--- src/rtl/bus_trace_pkg.sv ---
// rtl/bus_trace_pkg.sv - shared types and helpers for the bus trace formatter
//
// Purpose: formatter state encoding, nibble-to-ASCII conversion and the
// trace line length. No ports.
package bus_trace_pkg;

  typedef enum logic [1:0] {
    ST_IDLE = 2'd0,
    ST_POP  = 2'd1,
    ST_EMIT = 2'd2,
    ST_NEXT = 2'd3
  } fmt_state_t;

  // "W"/"R", space, address digits, space, data digits, CR, LF
  function automatic int line_len(int addr_w, int data_w);
    return 2 + addr_w / 4 + 1 + data_w / 4 + 2;
  endfunction

  localparam int LINE_LEN = line_len(16, 8);

  // Uppercase hex: 0-9 -> '0'..'9', 10-15 -> 'A'..'F'
  function automatic logic [7:0] hex_to_ascii(logic [3:0] nib);
    return (nib < 4'd10) ? (8'h30 + {4'h0, nib}) : (8'h37 + {4'h0, nib});
  endfunction

endpackage

--- src/rtl/trace_fifo.sv ---
// rtl/trace_fifo.sv - trace entry FIFO with same-cycle push-when-full-and-pop
//
// Purpose: stores captured bus entries until the formatter retires them.
// Ports:
//   i_clk, i_rst_n     clock, asynchronous active-low reset
//   i_push, i_data     push request and entry
//   i_pop              retire the head entry (ignored when empty)
//   o_head             current head entry (valid when not empty)
//   o_empty, o_full    occupancy flags
//   o_level            occupied entries, 0..DEPTH
//   o_drop             push request that could not be accepted this cycle
module trace_fifo #(
  parameter int WIDTH = 25,
  parameter int DEPTH = 16,
  localparam int AW = $clog2(DEPTH)
) (
  input  logic             i_clk,
  input  logic             i_rst_n,
  input  logic             i_push,
  input  logic [WIDTH-1:0] i_data,
  input  logic             i_pop,
  output logic [WIDTH-1:0] o_head,
  output logic             o_empty,
  output logic             o_full,
  output logic [AW:0]      o_level,
  output logic             o_drop
);

  logic [WIDTH-1:0] r_mem [DEPTH];
  logic [AW-1:0]    r_wr_ptr;
  logic [AW-1:0]    r_rd_ptr;
  logic [AW:0]      r_count;
  logic             w_do_pop;
  logic             w_do_push;

  assign o_empty   = (r_count == '0);
  assign o_full    = (r_count == (AW+1)'(DEPTH));
  assign o_level   = r_count;
  assign o_head    = r_mem[r_rd_ptr];
  assign w_do_pop  = i_pop & ~o_empty;
  // A full FIFO still accepts a push when the head leaves in the same cycle
  assign w_do_push = i_push & (~o_full | w_do_pop);
  assign o_drop    = i_push & ~w_do_push;

  always_ff @(posedge i_clk) begin
    if (w_do_push) begin
      r_mem[r_wr_ptr] <= i_data;
    end
  end

  // Pointers are exactly AW bits wide, so increment wraps modulo DEPTH
  always_ff @(posedge i_clk or negedge i_rst_n) begin
    if (!i_rst_n) begin
      r_wr_ptr <= '0;
      r_rd_ptr <= '0;
      r_count  <= '0;
    end else begin
      if (w_do_push) r_wr_ptr <= r_wr_ptr + AW'(1);
      if (w_do_pop)  r_rd_ptr <= r_rd_ptr + AW'(1);
      case ({w_do_push, w_do_pop})
        2'b10:   r_count <= r_count + (AW+1)'(1);
        2'b01:   r_count <= r_count - (AW+1)'(1);
        default: r_count <= r_count;
      endcase
    end
  end

endmodule

--- src/rtl/bus_trace_uart.sv ---
// rtl/bus_trace_uart.sv - Z80 bus cycle tracer emitting ASCII lines to a UART
//
// Purpose: captures qualifying read/write cycles inside an address window and
// prints each as "W|R AAAA DD\r\n" through a character handshake.
// Ports:
//   clk, greset                    clock, asynchronous active-low reset
//   bus_a, bus_d                   bus address and data (asynchronous)
//   bus_mreq_n, bus_iorq_n,
//   bus_rd_n, bus_wr_n             active-low bus strobes (asynchronous)
//   enable                         allow new captures
//   tx_req, tx_data, tx_ready      character out, accepted when tx_req & tx_ready
//   fifo_level                     queued entries (includes line being printed)
//   overflow, drop_count           sticky drop flag, saturating drop counter
//   busy                           formatter not idle
module bus_trace_uart
  import bus_trace_pkg::*;
#(
  parameter int              ADDR_W   = 16,
  parameter int              DATA_W   = 8,
  parameter int              DEPTH    = 16,
  parameter logic [ADDR_W-1:0] WIN_LO = ADDR_W'(16'h2000),
  parameter logic [ADDR_W-1:0] WIN_HI = ADDR_W'(16'h7FFF),
  parameter logic [1:0]      MODE     = 2'b11,
  parameter int              IO_SPACE = 0,
  localparam int             LVL_W    = $clog2(DEPTH) + 1
) (
  input  logic              clk,
  input  logic              greset,
  input  logic [ADDR_W-1:0] bus_a,
  input  logic [DATA_W-1:0] bus_d,
  input  logic              bus_mreq_n,
  input  logic              bus_iorq_n,
  input  logic              bus_rd_n,
  input  logic              bus_wr_n,
  input  logic              enable,
  output logic              tx_req,
  output logic [7:0]        tx_data,
  input  logic              tx_ready,
  output logic [LVL_W-1:0]  fifo_level,
  output logic              overflow,
  output logic [7:0]        drop_count,
  output logic              busy
);

  localparam int NA    = ADDR_W / 4;
  localparam int ND    = DATA_W / 4;
  localparam int LEN   = line_len(ADDR_W, DATA_W);
  localparam int IDX_W = $clog2(LEN);
  localparam int EW    = 1 + ADDR_W + DATA_W;

  // Strobe vector order: {mreq, iorq, rd, wr}
  logic [3:0]        r_s1_strb, r_s2_strb;
  logic [ADDR_W-1:0] r_s1_a, r_s2_a, r_p_a;
  logic [DATA_W-1:0] r_s1_d, r_s2_d, r_p_d;
  logic              r_p_sp_n, r_p_rd_n, r_p_wr_n;

  logic              w_sp_n;
  logic              w_qual;
  logic              w_cap_wr, w_cap_rd, w_push;
  logic [EW-1:0]     w_entry;
  logic [EW-1:0]     w_head;
  logic              w_empty, w_full, w_drop, w_pop;

  fmt_state_t        r_state, w_next;
  logic [EW-1:0]     r_entry;
  logic [IDX_W-1:0]  r_idx;
  logic              w_last;
  logic [7:0]        w_char;
  logic              w_ent_wr;
  logic [ADDR_W-1:0] w_ent_a;
  logic [DATA_W-1:0] w_ent_d;
  logic [7:0]        r_drop_cnt;
  logic              r_overflow;

  // Strobes reset to inactive and the previous-cycle copies too, so leaving
  // reset can never look like a strobe release.
  always_ff @(posedge clk or negedge greset) begin
    if (!greset) begin
      r_s1_strb <= 4'hF;
      r_s2_strb <= 4'hF;
      r_s1_a    <= '0;
      r_s2_a    <= '0;
      r_s1_d    <= '0;
      r_s2_d    <= '0;
      r_p_a     <= '0;
      r_p_d     <= '0;
      r_p_sp_n  <= 1'b1;
      r_p_rd_n  <= 1'b1;
      r_p_wr_n  <= 1'b1;
    end else begin
      r_s1_strb <= {bus_mreq_n, bus_iorq_n, bus_rd_n, bus_wr_n};
      r_s2_strb <= r_s1_strb;
      r_s1_a    <= bus_a;
      r_s2_a    <= r_s1_a;
      r_s1_d    <= bus_d;
      r_s2_d    <= r_s1_d;
      r_p_a     <= r_s2_a;
      r_p_d     <= r_s2_d;
      r_p_sp_n  <= w_sp_n;
      r_p_rd_n  <= r_s2_strb[1];
      r_p_wr_n  <= r_s2_strb[0];
    end
  end

  assign w_sp_n = (IO_SPACE != 0) ? r_s2_strb[2] : r_s2_strb[3];

  // Capture on strobe release; address/data/space come from the last cycle
  // the strobe was still asserted.
  assign w_qual   = enable & ~r_p_sp_n & (r_p_a >= WIN_LO) & (r_p_a <= WIN_HI);
  assign w_cap_wr = w_qual & MODE[1] & r_s2_strb[0] & ~r_p_wr_n;
  assign w_cap_rd = w_qual & MODE[0] & r_s2_strb[1] & ~r_p_rd_n;
  assign w_push   = w_cap_wr | w_cap_rd;
  assign w_entry  = {w_cap_wr, r_p_a, r_p_d};

  trace_fifo #(
    .WIDTH (EW),
    .DEPTH (DEPTH)
  ) u_fifo (
    .i_clk   (clk),
    .i_rst_n (greset),
    .i_push  (w_push),
    .i_data  (w_entry),
    .i_pop   (w_pop),
    .o_head  (w_head),
    .o_empty (w_empty),
    .o_full  (w_full),
    .o_level (fifo_level),
    .o_drop  (w_drop)
  );

  always_ff @(posedge clk or negedge greset) begin
    if (!greset) begin
      r_overflow <= 1'b0;
      r_drop_cnt <= 8'h00;
    end else if (w_drop) begin
      r_overflow <= 1'b1;
      if (r_drop_cnt != 8'hFF) r_drop_cnt <= r_drop_cnt + 8'h01;
    end
  end

  assign overflow   = r_overflow;
  assign drop_count = r_drop_cnt;

  // The head is only copied in POP; it leaves the FIFO when its line is
  // complete, so fifo_level counts the line currently being printed.
  assign w_last = (r_idx == IDX_W'(LEN - 1));

  always_comb begin
    w_next = r_state;
    w_pop  = 1'b0;
    case (r_state)
      ST_IDLE: if (!w_empty) w_next = ST_POP;
      ST_POP:  w_next = ST_EMIT;
      ST_EMIT: if (tx_ready) w_next = ST_NEXT;
      ST_NEXT: begin
        if (w_last) begin
          w_next = ST_IDLE;
          w_pop  = 1'b1;
        end else begin
          w_next = ST_EMIT;
        end
      end
      default: w_next = ST_IDLE;
    endcase
  end

  always_ff @(posedge clk or negedge greset) begin
    if (!greset) begin
      r_state <= ST_IDLE;
      r_entry <= '0;
      r_idx   <= '0;
    end else begin
      r_state <= w_next;
      if (r_state == ST_POP) begin
        r_entry <= w_head;
        r_idx   <= '0;
      end
      if (r_state == ST_NEXT) begin
        r_idx <= w_last ? '0 : r_idx + IDX_W'(1);
      end
    end
  end

  assign w_ent_wr = r_entry[EW-1];
  assign w_ent_a  = r_entry[EW-2 -: ADDR_W];
  assign w_ent_d  = r_entry[DATA_W-1:0];

  always_comb begin
    int         i;
    int         sh;
    logic [3:0] nib;
    w_char = 8'h00;
    nib    = 4'h0;
    sh     = 0;
    i      = int'(r_idx);
    if (i == 0) begin
      w_char = w_ent_wr ? 8'h57 : 8'h52;
    end else if (i == 1 || i == 2 + NA) begin
      w_char = 8'h20;
    end else if (i < 2 + NA) begin
      sh     = 4 * (NA + 1 - i);
      nib    = 4'(w_ent_a >> sh);
      w_char = hex_to_ascii(nib);
    end else if (i < 3 + NA + ND) begin
      sh     = 4 * (NA + ND + 2 - i);
      nib    = 4'(w_ent_d >> sh);
      w_char = hex_to_ascii(nib);
    end else if (i == 3 + NA + ND) begin
      w_char = 8'h0D;
    end else begin
      w_char = 8'h0A;
    end
  end

  assign tx_req  = (r_state == ST_EMIT);
  assign tx_data = tx_req ? w_char : 8'h00;
  assign busy    = (r_state != ST_IDLE);

endmodule

--- config.mk ---
export PLATFORM = ihp-sg13g2
export DESIGN_NAME = bus_trace_uart
export DESIGN_NICKNAME = d
export VERILOG_FILES = /design/src/rtl/bus_trace_pkg.sv /design/src/rtl/trace_fifo.sv /design/src/rtl/bus_trace_uart.sv
export SDC_FILE = /design/constraint.sdc
export NUM_CORES = 1
export LEC_CHECK = 0
export BUFFER_PORTS_ARGS = -buffer_cell sg13g2_buf_4
export CORE_ASPECT_RATIO = 0.8
export CORE_UTILIZATION = 55
export DETAILED_ROUTE_END_ITERATION = 6
export PLACE_DENSITY = 0.75
export SYNTH_ARGS = -nofsm -noshare
export SYNTH_HDL_FRONTEND = slang
export SYNTH_SLANG_ARGS = --single-unit
--- constraint.sdc ---
create_clock -name clk -period 3.85 [get_ports clk]
set_input_delay 0.5775 -clock clk [delete_from_list [all_inputs] [get_ports clk]]
set_output_delay 0.5775 -clock clk [all_outputs]
set_load 0.005 [all_outputs]
* Yosys cells after proc, flatten, opt, wreduce, memory -nomap -nowiden
Memory sizes are Yosys's and may differ from the RTL's. A register that Yosys moved wholly into a read port is not among the register bits.
Index checks and enable logic that the tools add are counted.
** Word-level totals
- Bits in registers :: 111
- Latch bits :: 0
- Bits in writable memories :: 400
- ROM bits :: 0
- Input bits :: 32
- Output and inout port bits :: 24
- Logic and storage cells :: 101
- Memories :: 1
** Operators by class
- Add/sub/neg operators :: 12
- $mul :: 0
- Divide/modulo/power cells :: 0
- Magnitude comparators :: 6
- Equal/unequal tests :: 13
- Shifts and indexed selects :: 2
- Muxes and demuxes :: 21
- Bitwise gates (word level) :: 18
- Reductions and logical operators :: 10
** Memories
- u_fifo.r_mem :: words 16, bits a word 25, read ports 1, clocked after memory_dff 1, wr ports 1, line trace_fifo.sv:29 : logic [WIDTH-1:0] r_mem [DEPTH];
** Operators with widths (count)
- two-way mux 7 bit :: 5
- >> shifter 16 x 32 -> 4 bit :: 1
- >> shifter 8 x 32 -> 4 bit :: 1
- adder 6 x 4 -> 7 bit, first input constant :: 4
- >= comparator 16 x 14 -> 1 bit, second input constant :: 1
- less-or-equal comparator 16 x 15 -> 1 bit, second input constant :: 1
- two-way mux 8 bit :: 2
- adder 4 x 1 -> 4 bit, second input constant :: 3
- == test 4 bit, second input constant :: 3
- less-than comparator 4 bit, second input constant :: 3
- two-way mux 4 bit :: 3
- bitwise AND 1 bit :: 10
- case mux 5 bit (2 select lines) :: 1
- adder 8 x 1 -> 8 bit, second input constant :: 1
- inequality test 8 bit, second input constant :: 1
- case mux 2 bit (4 select lines) :: 1
- == test 2 bit, second input constant :: 3
- two-way mux 2 bit :: 3
- two-way mux 3 bit :: 2
- NOT 1 bit :: 6
- nonzero test 2 bit :: 3
- adder 5 x 1 -> 5 bit, second input constant :: 1
- == test 5 bit, second input constant :: 1
- logical NOT 5 bit :: 1
- other kinds (15) :: 21

* Depth between registers and ports, before layout
Gate-level depths: netlist (run 1).
- Word-level depth :: 11
- Depth in mapped cells :: 11
- Gate-level depth less buffers :: 5

* Modules after synthesis
From an unflattened synthesis (run 1), not the netlist that was laid out.
** Second synthesis, totals
- Cell total of the unflattened synthesis :: 1530
- Area, all modules :: 43293.0 sq um
** Modules (own cells, without submodules)
- trace_fifo :: times used 1, cells an instance 1224, area an instance 35299.0 sq um, sequential area each 20232.4 sq um
- bus_trace_uart :: times used 1, cells an instance 306, area an instance 7994.0 sq um, sequential area each 5927.6 sq um

* Worst setup path after synthesis (run 1)
Ideal clock, no wire load.
- Path kind :: input -> register
- Start :: input enable
- End :: memory u_fifo.r_mem[3][10]
- Library setup time :: 0.122 ns
- Data arrival time :: 1.658 ns
- Data required time :: 3.728 ns
- Setup slack :: 2.070 ns
- Stages :: 10
- Path buffers :: 5
- Cells stage by stage :: nand3b_1 a221oi_1 buf_8 o21ai_1 buf_4 buf_16 nor4_2 buf_8 buf_16 mux2_1
** On the way
- Longest elaborated chain between the ends :: 9
- Elaborated cells between the ends (all ways) :: 11
- Classes of those cells :: mux: 2; bitwise: 9
** Ends and longest elaborated chain
- start, declared :: line bus_trace_uart.sv:35 : input logic enable,
- bitwise AND 1 bit * (3 in a row) :: line bus_trace_uart.sv:109 : assign w_qual = enable & ~r_p_sp_n & (r_p_a >= WIN_LO) & (r_p_a <= WIN_HI);
- bitwise AND 1 bit, on equally long branches (2 in a row) :: line bus_trace_uart.sv:110, bus_trace_uart.sv:111
- bitwise OR 1 bit * :: line bus_trace_uart.sv:112 : assign w_push = w_cap_wr | w_cap_rd;
- bitwise AND 1 bit * :: line trace_fifo.sv:42 : assign w_do_push = i_push & (~o_full | w_do_pop);
- two-way mux 1 bit * :: line trace_fifo.sv:46 : if (w_do_push) begin
- two-way mux 1 bit (implied by the code) * :: line trace_fifo.sv:47 : r_mem[r_wr_ptr] <= i_data;
- end, declared :: line trace_fifo.sv:29
Every way passes the cells marked *; elsewhere a longest branch is shown, timed or not.

* Worst setup path after layout (run 1)
- Start :: input enable
- End :: memory u_fifo.r_mem[3][9]
Same word-level chain as after synthesis.

==> run_results.csv, run 1 <==
group,metric,value,unit
yosys,synth_top_area_cell,"dfrbpq_1",
setup_path,arrival,2890,ps
timing,worst_pin_slew,806,ps
clock_tree,post-cts-setup-buffers,0,
grt,grt_pass1_wl,108000,um
clock_tree,clockRootBuffer,"buf_16",
floorplanning,core,79000,um^2
timing,drv_fanout,1,
power,power_density,318,nW/um^2
place,placed_area,46200,um^2
floorplanning,taps,0,
floorplanning,die-area,102000,um^2
route,via_per_inst,6.11,
timing,hold_ws,187,ps
route,first_pass_iters,5,
yosys,seq_area_frac_synth,59.1,%
setup_path,path_max_fanout,8,
clock_tree,cts_max_path_buffers,3,
yosys,ys_ff_latch,534,
route,drc,0,
setup_path,crit_path_frequent_cell,"buf_1",
yosys,ys_warn_count,1,
setup_path,critPathLaunch,"enable",
cells_and_area,synthToLayoutAreaGrowth,14.4,%
route,wl_metal4,663,um
floorplanning,die_y,289,um
setup_path,slowest_delay,530,ps
setup_path,cp_slowest_cell,"nor4_2",
setup_path,crit_type,"in -> reg",
clock_tree,cts_max_level,4,
yosys,synth-compound-area-share,1.66,%
setup_path,crit_chain,"buf_4 > nand3b_1 > a221oi_1 > o21ai_1 > buf_1 > buf_1 > nor4_2 > buf_1 > mux2_1",
floorplanning,start_util,56.0,%
yosys,ys.flop_type,"dfrbpq_1",
power,cellLeakagePower,2150,nW
status,violations,"fanout limit",
timing,fin_skew,7.47,ps
timing,min_period,2700,ps
timing,finalHoldViolCount,0,
route,wl_metal2,36800,um
place,place.gp.congestion,0.452,
clock_tree,clock-sinks,534,
run,cap_viol_max_count,0,
grt,grtUsageTotal,9.13,%
route,ant_nets,0,
status,status,"complete, but fails checks",
timing,finalSetupViolCount,0,
timing,finalMaxSlewViolations,0,
yosys,synth_area,44300,um^2
route,wire_per_inst,33.6,um
route,dr_wl_metal3,33900,um
yosys,synthMuxAreaShare,27.0,%
min_path,min_from,"r_s1_strb[3]$_DFF_PN1_",
clock_tree,cts.hold.buffers_added,0,
power,peakVddDrop,0.00418,V
yosys,synth_cells,1554,
grt,antenna_found_initial,0,
floorplanning,pin_count,56,
cells_and_area,nets,2144,
yosys,synthSimpleGateAreaFrac,4.29,%
place,numPortBuffers,53,
place,dp_slack,835,ps
yosys,synth_area_leaders,"dfrbpq_1, mux2_1, mux4_1",
clock_tree,clk_transition_reported_paths,20,ps
route,vias,13000,
grt,grt-ovfl-total,0,
cells_and_area,final_area,50600,um^2
min_path,hold_class,"reg -> reg",
timing,timing.final.crit_share,70.0,%
place,hpwl,49800,um
cells_and_area,final_layout_size_suffix_gt1_share,9.13,%
yosys,synth_comb_area_leader,"multiplexers",
yosys,synth.distinct_cells,38,
clock_tree,ctsResizeCount,0,
cells_and_area,diodes,0,
yosys,yosysMostFrequentCell,"dfrbpq_1",
timing,final.setup.tns,0,ps
floorplanning,fp.dieW,352,um
setup_path,cp-start-kind,"primary input",
timing,final.setup.worst_slack,1150,ps
setup_path,r2r_start,"r_p_a[13]$_DFF_PN0_",
timing,rsz0062_at_grt,"no",
clock_tree,insertion_delay,320,ps
route,drt_wl_total,71400,um
timing,maxClockFrequency,0.371,GHz
grt,grt_max_degree,17,
yosys,synthXorXnorAreaFrac,0.590,%
route,drt_iter0_drc,581,
clock_tree,cts_tree,"built",
floorplanning,placementRows,66,
yosys,synth_commonest_cells,"dfrbpq_1, mux2_1, mux4_1, nand2_1, buf_1",
setup_path,critPathRequiredTime,4050,ps
setup_path,end_kind,"flip-flop",
yosys,synth_top_area_share,59.1,%
grt,grt_pass1_vias,14400,
clock_tree,cts_buffers,84,
yosys,synth_area_per_cell,28.5,um^2
timing,max-slew-margin-rel,67.9,%
[state kept, by name (all words and copies together), names as in the netlist, 5 cells and up]
name / count
u_fifo.r_mem: 400
r_s2_d: 8
r_s1_d: 8
u_fifo.o_level: 5
r_p_a: 16
r_s2_a: 16
drop_count: 8
r_p_d: 8
r_s1_a: 16
r_entry: 25
[critical path: cells and delay by family]
family          cells  cell delay, ps
buf+inv             4             890
compound gates      2             550
simple gates        2             630
mux                 1             230
[area by class of cell]
cell class / instances / area (um^2)
repair buffers: 244 / 2180
inverters: 18 / 102
clock inverters: 1 / 7.26
clock buffers: 97 / 4400
multi-input cells: 829 / 14900
flip-flops and latches: 534 / 26200
tie cells: 401 / 2910
fillers: 3464 / 28400
[power by group]
group / switching, mW / total, mW / internal, mW
Sequential: 0.249 / 8.53 / 8.28
Clock: 1.70 / 5.35 / 3.65
Combinational: 0.821 / 2.23 / 1.40
[through the flow]
step / total power [mW] / utilization (%) / cells
after floorplan: 10.4 / - / 1953
after global placement: 10.7 / 58.5 / 2026
after detailed placement: 10.8 / 58.5 / 2026
after CTS: 16.1 / 64.0 / 2124
after global routing: 16.5 / 64.0 / 2124
final: 16.1 / 64.0 / 2124
[layout by cell type (no fill, tap or decap), types with 19 or more instances in the layout]
cell type and instances:
buf_16 97, buf_1 176, nor2_1 19, mux2_1 441, mux4_1 104, nor2b_1 24, a22oi_1 33, tiehi 400
buf_4 53, nand2_1 67, dfrbpq_1 534
[path summary, 6_finish.rpt]
kind                                                 to  slack [ps]  depth (start not counted)
min                              r_s2_strb[3]$_DFF_PN1_         190                          0
max reg2reg                u_fifo.r_mem[3][9]$_DFFE_PP_        1220                          8
max                        u_fifo.r_mem[3][9]$_DFFE_PP_        1150                          9
max in group asynchronous     drop_count[2]$_DFFE_PN0P_        2430                          5
min in group asynchronous        r_entry[7]$_DFFE_PN0P_         720                          2
min reg2reg                      r_s2_strb[3]$_DFF_PN1_         190                          0
[cells by family (layout without fill, tap and decap cells)]
group	Yosys count	after routing
compound gates	69	69
xor+xnor	18	18
buf+inv	189	360
simple gates	197	197
other cells	2	401
flops	534	534
mux	545	545
[per-layer routing]
| metal | part of all wire [%] | vias to the layer above | track usage, % |
|---|---|---|---|
| Metal5 | 0 | - | 0 |
| Metal4 | 0.93 | 0 | 0 |
| Metal3 | 48 | 123 | 16.1 |
| Metal2 | 52 | 6011 | 20.7 |
| Metal1 | - | 6848 | - |
(Power assumes the default switching activity.)
==> inputs of run 2 (changes only) <==
--- a/config.mk
+++ b/config.mk
@@ -9,7 +9,7 @@
 export CORE_ASPECT_RATIO = 0.8
 export CORE_UTILIZATION = 55
 export DETAILED_ROUTE_END_ITERATION = 6
-export PLACE_DENSITY = 0.75
+export PLACE_DENSITY = 0.78
 export SYNTH_ARGS = -nofsm -noshare
 export SYNTH_HDL_FRONTEND = slang
 export SYNTH_SLANG_ARGS = --single-unit
==> constraint.sdc (replaced) <==
create_clock -name clk -period 2.4 [get_ports clk]
set_input_delay 0.36 -clock clk [delete_from_list [all_inputs] [get_ports clk]]
set_output_delay 0.36 -clock clk [all_outputs]
set_load 0.005 [all_outputs]
==> run 2 against run 1 <==
Register-to-register slack got worse by 990 ps. Combinational power rose by 61%. Worst hold slack worse by 63 ps. Highest routed layer unchanged. Final area increased by 0.90%. The flow still finishes with violations (fanout limit). Cell count increased by 1.7%. Largest cell class unchanged.
==> run_results.csv, run 2 (same netlist as run 1, synthesis figures left out) <==
group,metric,value,unit
floorplanning,pin_count,56,
setup_path,cp_slowest_cell,"nor3_2",
min_path,hold_path_depth,1,
power,peakVddDrop,0.00933,V
grt,grt_max_degree,17,
timing,fin_skew,11.8,ps
timing,worst_pin_slew,580,ps
setup_path,arrival,2370,ps
min_path,min_to,"r_s1_d[3]$_DFF_PN0_",
setup_path,crit_path_frequent_cell,"buf_1",
route,drt_wl_total,72500,um
setup_path,r2r_setup_slack,230,ps
setup_path,critPathRequiredTime,2600,ps
place,dp_slack,34.3,ps
floorplanning,core,79000,um^2
floorplanning,fp.dieW,352,um
setup_path,cp_top_family,"buffers and inverters",
clock_tree,clock-sinks,534,
route,via_per_inst,6.15,
route,drc,0,
timing,finalMaxSlewViolations,0,
floorplanning,placementRows,66,
timing,min_period,2170,ps
clock_tree,clk_transition_reported_paths,20,ps
setup_path,cp-start-kind,"flip-flop",
route,drt_iter0_drc,558,
cells_and_area,nets,2181,
setup_path,path_buf_inv,4,
run,cap_viol_max_count,0,
grt,grt_pass1_vias,14800,
timing,drv_fanout,1,
clock_tree,insertion_delay,330,ps
route,first_pass_iters,5,
grt,antenna_found_initial,0,
cells_and_area,largest_reg_flops,400,
route,vias,13300,
cells_and_area,synthToLayoutAreaGrowth,15.4,%
setup_path,worstRegToRegCells,8,
route,ant_nets,0,
place,hpwl,52000,um
setup_path,crit_type,"reg -> reg",
floorplanning,die_y,289,um
place,numPortBuffers,53,
clock_tree,cts_tree,"built",
power,power,25.9,mW
clock_tree,cts_max_path_buffers,3,
cells_and_area,diodes,0,
cells_and_area,top_regs,"u_fifo.r_mem: 400 flops, r_entry: 25 flops",
floorplanning,die-area,102000,um^2
status,violations,"fanout limit",
setup_path,crit_chain,"inv_2 > a221oi_1 > o21ai_1 > buf_2 > buf_1 > nor3_2 > buf_1 > mux2_1",
cells_and_area,final_layout_size_suffix_gt1_share,11.2,%
clock_tree,clockRootBuffer,"buf_16",
place,place.gp.congestion,0.451,
cells_and_area,regMostFlops,"u_fifo.r_mem",
timing,maxClockFrequency,0.461,GHz
timing,rsz0062_at_grt,"no",
power,cellLeakagePower,2150,nW
route,wl_metal4,1090,um
place,placed_area,46700,um^2
timing,final.setup.worst_slack,232,ps
route,wl_metal2,37600,um
min_path,hold_class,"in -> reg",
route,dr_wl_metal3,33800,um
setup_path,slowest_delay,400,ps
grt,grtUsageTotal,9.26,%
timing,timing.final.crit_share,90.3,%
power,power_density,507,nW/um^2
setup_path,r2r_start,"r_p_a[13]$_DFF_PN0_",
setup_path,end_kind,"flip-flop",
cells_and_area,layout_commonest_cell,"dfrbpq_1",
timing,finalSetupViolCount,0,
clock_tree,cts_buffers,84,
timing,max-slew-margin-rel,76.9,%
timing,final.setup.tns,0,ps
grt,grt-ovfl-total,0,
status,status,"complete, but fails checks",
cells_and_area,final_area,51100,um^2
grt,grt_pass1_wl,111000,um
min_path,min_from,"bus_d[3]",
setup_path,path_max_fanout,8,
cells_and_area,layout_common_cells,"dfrbpq_1, mux2_1, tiehi",
clock_tree,cts_max_level,4,
floorplanning,start_util,56.0,%
setup_path,worstReg2RegEnd,"u_fifo.r_mem[13][2]$_DFFE_PP_",
route,wire_per_inst,33.6,um
timing,finalHoldViolCount,0,
floorplanning,taps,0,
[run 2: changes by cell type in the layout (fill, tap and decap cells not counted)]
cell and change:
buf_8 +4, buf_2 +35, dfrbpq_2 +1, buf_1 -10, buf_4 +8, dfrbpq_1 -1
[run 2: cell type report]
class                      instances  area (um^2)
fill                            3339        28000
sequential                       534        26200
multi-input combinational        829        14900
clock buffer                      97         4400
tie                              401         2910
timing repair buffer             281         2640
inverter                          18          102
clock inverter                     1         7.26
[run 2: where the power goes]
part           internal (mW)  switching, mW
Sequential              13.3          0.424
Clock                   5.86           2.72
Combinational           2.27           1.33
[run 2: through the flow]
stage	utilization [%]	std cells	hold WS, ps
after CTS	64.6	2161	64.1
after global placement	59.0	2063	184
after floorplan	-	1953	184
final	64.6	2161	123
after detailed placement	59.0	2063	184
after global routing	64.6	2161	51.3
[run 2: timing repair]
action,4_1_cts,5_1_grt
hold buffers,0,0
gates resized for setup,0,1
setup endpoints to repair,0,1
setup buffers,0,0
[run 2: layer usage]
metal | GRT usage [%] | part of all wire [%] | vias up
Metal1 | - | - | 6916
Metal3 | 16.0 | 47 | 165
Metal4 | 0.172 | 1.5 | 0
Metal2 | 21.3 | 52 | 6208
Metal5 | 0 | 0 | -
[run 2: worst max-delay path by stage]
| stage | start | cells past startpoint | endpoint |
|---|---|---|---|
| detailed placement | enable | 9 | u_fifo.r_mem[13][2]$_DFFE_PP_ |
| finish | r_p_a[13]$_DFF_PN0_ | 8 | u_fifo.r_mem[13][2]$_DFFE_PP_ |
| CTS | r_idx[0]$_DFFE_PN0P_ | 7 | tx_data[1] |
| global placement | enable | 9 | u_fifo.r_mem[13][2]$_DFFE_PP_ |
| global route | r_p_a[13]$_DFF_PN0_ | 8 | u_fifo.r_mem[13][9]$_DFFE_PP_ |
| floorplan | enable | 10 | u_fifo.r_mem[3][10]$_DFFE_PP_ |
==> inputs of run 3 (changes only) <==
--- a/config.mk
+++ b/config.mk
@@ -5,11 +5,13 @@
 export SDC_FILE = /design/constraint.sdc
 export NUM_CORES = 1
 export LEC_CHECK = 0
+export ABC_AREA = 1
 export BUFFER_PORTS_ARGS = -buffer_cell sg13g2_buf_4
 export CORE_ASPECT_RATIO = 0.8
 export CORE_UTILIZATION = 55
 export DETAILED_ROUTE_END_ITERATION = 6
-export PLACE_DENSITY = 0.78
+export MAX_ROUTING_LAYER = Metal4
+export PLACE_DENSITY = 0.75
 export SYNTH_ARGS = -nofsm -noshare
 export SYNTH_HDL_FRONTEND = slang
 export SYNTH_SLANG_ARGS = --single-unit
==> constraint.sdc (replaced) <==
create_clock -name clk -period 2.15 [get_ports clk]
set_input_delay 0.3225 -clock clk [delete_from_list [all_inputs] [get_ports clk]]
set_output_delay 0.3225 -clock clk [all_outputs]
set_load 0.005 [all_outputs]
==> run 3 against run 2 <==
The flow still finishes with violations (fanout limit). Final area increased by 0.81%. Sequential share of layout area shrank 0.41 points. Clock-buffer cell count unchanged. Via count is 42% higher. First-iteration DRC count up 120%. Routed wire length grew 21%. Total power grew 12%.
==> run_results.csv, run 3 <==
group,metric,value,unit
yosys,synth_top_area_share,61.0,%
timing,finalMaxSlewViolations,0,
min_path,hold_path_depth,1,
yosys,synthMuxAreaShare,0.0423,%
yosys,ys_warn_count,1,
clock_tree,cts_max_path_buffers,3,
cells_and_area,final_area,51500,um^2
grt,antenna_found_initial,0,
setup_path,arrival,1670,ps
floorplanning,placementRows,65,
timing,maxClockFrequency,0.501,GHz
yosys,synth_area,42900,um^2
clock_tree,clock-sinks,534,
route,drt_wl_total,87800,um
route,dr_wl_metal3,39500,um
run,cap_viol_max_count,0,
cells_and_area,final.fill_count,3508,
setup_path,cp-start-kind,"flip-flop",
timing,fin_skew,6.89,ps
setup_path,critPathRequiredTime,1830,ps
floorplanning,fp.dieW,347,um
timing,final.setup.worst_slack,156,ps
cells_and_area,final_layout_size_suffix_gt1_share,7.97,%
cells_and_area,nets,3120,
clock_tree,clk_transition_reported_paths,20,ps
cells_and_area,regMostFlops,"u_fifo.r_mem",
status,violations,"fanout limit",
power,power_density,564,nW/um^2
cells_and_area,layout_common_cells,"dfrbpq_1, o21ai_1, nand2_1",
floorplanning,pin_count,56,
clock_tree,cts_tree,"built",
grt,grt_pass1_wl,134000,um
place,dp_slack,123,ps
grt,grtUsageTotal,15.8,%
timing,hold_ws,87.5,ps
yosys,synth_cells,2429,
yosys,synth_area_leaders,"dfrbpq_1, o21ai_1, nand2_1",
power,cellLeakagePower,1920,nW
cells_and_area,diodes,0,
grt,grt_max_degree,17,
floorplanning,die-area,98900,um^2
route,wl_metal4,4710,um
cells_and_area,top_regs,"u_fifo.r_mem: 400 flops, r_entry: 25 flops",
yosys,synth_commonest_cells,"dfrbpq_1, o21ai_1, nand2_1, nand3_1, nand2b_1",
route,wl_metal2,43700,um
route,ant_nets,0,
place,place.gp.congestion,0.583,
timing,timing.final.crit_share,92.7,%
grt,grt-ovfl-total,0,
floorplanning,taps,0,
yosys,synth-compound-area-share,14.7,%
cells_and_area,layout_commonest_cell,"dfrbpq_1",
yosys,ys_ff_latch,534,
setup_path,end_kind,"output port",
route,drt_iter0_drc,1227,
floorplanning,core,76500,um^2
route,first_pass_iters,4,
yosys,synthSimpleGateAreaFrac,17.2,%
yosys,ys.flop_type,"dfrbpq_1",
yosys,synth.distinct_cells,33,
route,via_per_inst,6.10,
route,vias,18900,
cells_and_area,largest_reg_flops,400,
cells_and_area,synthToLayoutAreaGrowth,20.1,%
timing,finalSetupViolCount,0,
setup_path,path_max_fanout,7,
clock_tree,cts.hold.buffers_added,0,
route,wire_per_inst,28.3,um
cells_and_area,post-route-util,67.3,%
floorplanning,start_util,56.0,%
clock_tree,cts_buffers,84,
yosys,synthXorXnorAreaFrac,0.542,%
timing,rsz0062_at_grt,"yes",
timing,drv_fanout,1,
yosys,synth_top_area_cell,"dfrbpq_1",
yosys,seq_area_frac_synth,61.0,%
yosys,yosysMostFrequentCell,"dfrbpq_1",
place,placed_area,46900,um^2
min_path,hold_class,"in -> reg",
power,peakVddDrop,0.0174,V
timing,worst_pin_slew,357,ps
yosys,synth_comb_area_leader,"simple AND/OR/NAND/NOR gates",
clock_tree,clockRootBuffer,"buf_16",
setup_path,crit_type,"reg -> out",
grt,grt_pass1_vias,19000,
timing,min_period,1990,ps
floorplanning,die_y,285,um
timing,finalHoldViolCount,0,
place,numPortBuffers,53,
clock_tree,cts_max_level,4,
place,hpwl,64800,um
route,drc,0,
route,top_layer_used,"Metal4",
setup_path,worstRegToRegCells,10,
timing,max-slew-margin-rel,85.8,%
clock_tree,insertion_delay,320,ps
yosys,synth_area_per_cell,17.7,um^2
status,status,"complete, but fails checks",
## run 3: timing repair
| action | CTS | global route |
|---|---|---|
| endpoints found under the setup margin | 7 | 12 |
| setup buffers | 1 | 8 |
| pin swaps | 1 | 4 |
| gates resized for setup | 7 | 4 |
## run 3: final timing paths
path	from	endpoint	slack, ps
worst max-delay path	r_idx[1]$_DFFE_PN0P_	tx_data[5]	160
worst min-delay path	bus_a[13]	r_s1_a[13]$_DFF_PN0_	90
worst max register to register	u_fifo.r_rd_ptr[1]$_DFFE_PN0P_	r_entry[0]$_DFFE_PN0P_	190
worst min register to register	r_s2_a[4]$_DFF_PN0_	r_p_a[4]$_DFF_PN0_	190
max in group asynchronous	greset	r_s2_a[1]$_DFF_PN0_	1280
min in group asynchronous	greset	r_s1_strb[3]$_DFF_PN1_	240
## run 3: cell type report
| cell class | instances | area [um^2] | area share [%] |
|---|---|---|---|
| Multi-Input combinational cell | 1601 | 14000 | 27.2 |
| Timing Repair Buffer | 387 | 3560 | 6.91 |
| Sequential cell | 534 | 26200 | 50.8 |
| Inverter | 79 | 461 | 0.895 |
| Tie cell | 401 | 2910 | 5.65 |
| Clock buffer | 97 | 4400 | 8.54 |
| Clock inverter | 1 | 7.26 | 0.0141 |
## run 3: stage by stage
| step | total power [mW] | TNS [ps] | cells |
|---|---|---|---|
| after floorplan | 18.0 | 0 | 2828 |
| after global placement | 19.1 | 0 | 2993 |
| after detailed placement | 19.3 | 0 | 2993 |
| after CTS | 28.9 | 0 | 3092 |
| after global routing | 29.9 | -48.9 | 3100 |
| final | 29.0 | 0 | 3100 |
## run 3: report_power, final
| group | switching [mW] | total, mW | internal (mW) |
|---|---|---|---|
| clock network | 3.08 | 9.62 | 6.54 |
| logic | 2.29 | 3.72 | 1.43 |
| registers | 0.515 | 15.7 | 15.2 |
| total | 5.88 | 29.0 | 23.1 |
## run 3: routing by layer
metal   track usage [%]  vias up
Metal4            0.695        0
Metal1                -     9481
Metal2             27.2     8771
Metal5                -        -
Metal3             18.6      672
## run 3: kinds of logic (layout without fill, tap and decap cells)
logic type	after synthesis	count (layout)
xor gates and xnor gates	16	16
DFF	534	534
AOI/OAI and AO/OA	660	660
muxes	1	1
buffers and inverters	292	564
other	2	401
and+or+nand+nor	924	924
## run 3: worst max-delay path, cell delays in order (launching register included)
cell	delay [ps]
dfrbpq_2	260
nor2_2	100
buf_1	110
a22oi_1	210
a21oi_2	120
nand2b_1	80
inv_1	60
nor3_1	80
nand2b_1	90
nand2_1	60
nor2_1	80
buf_4	100
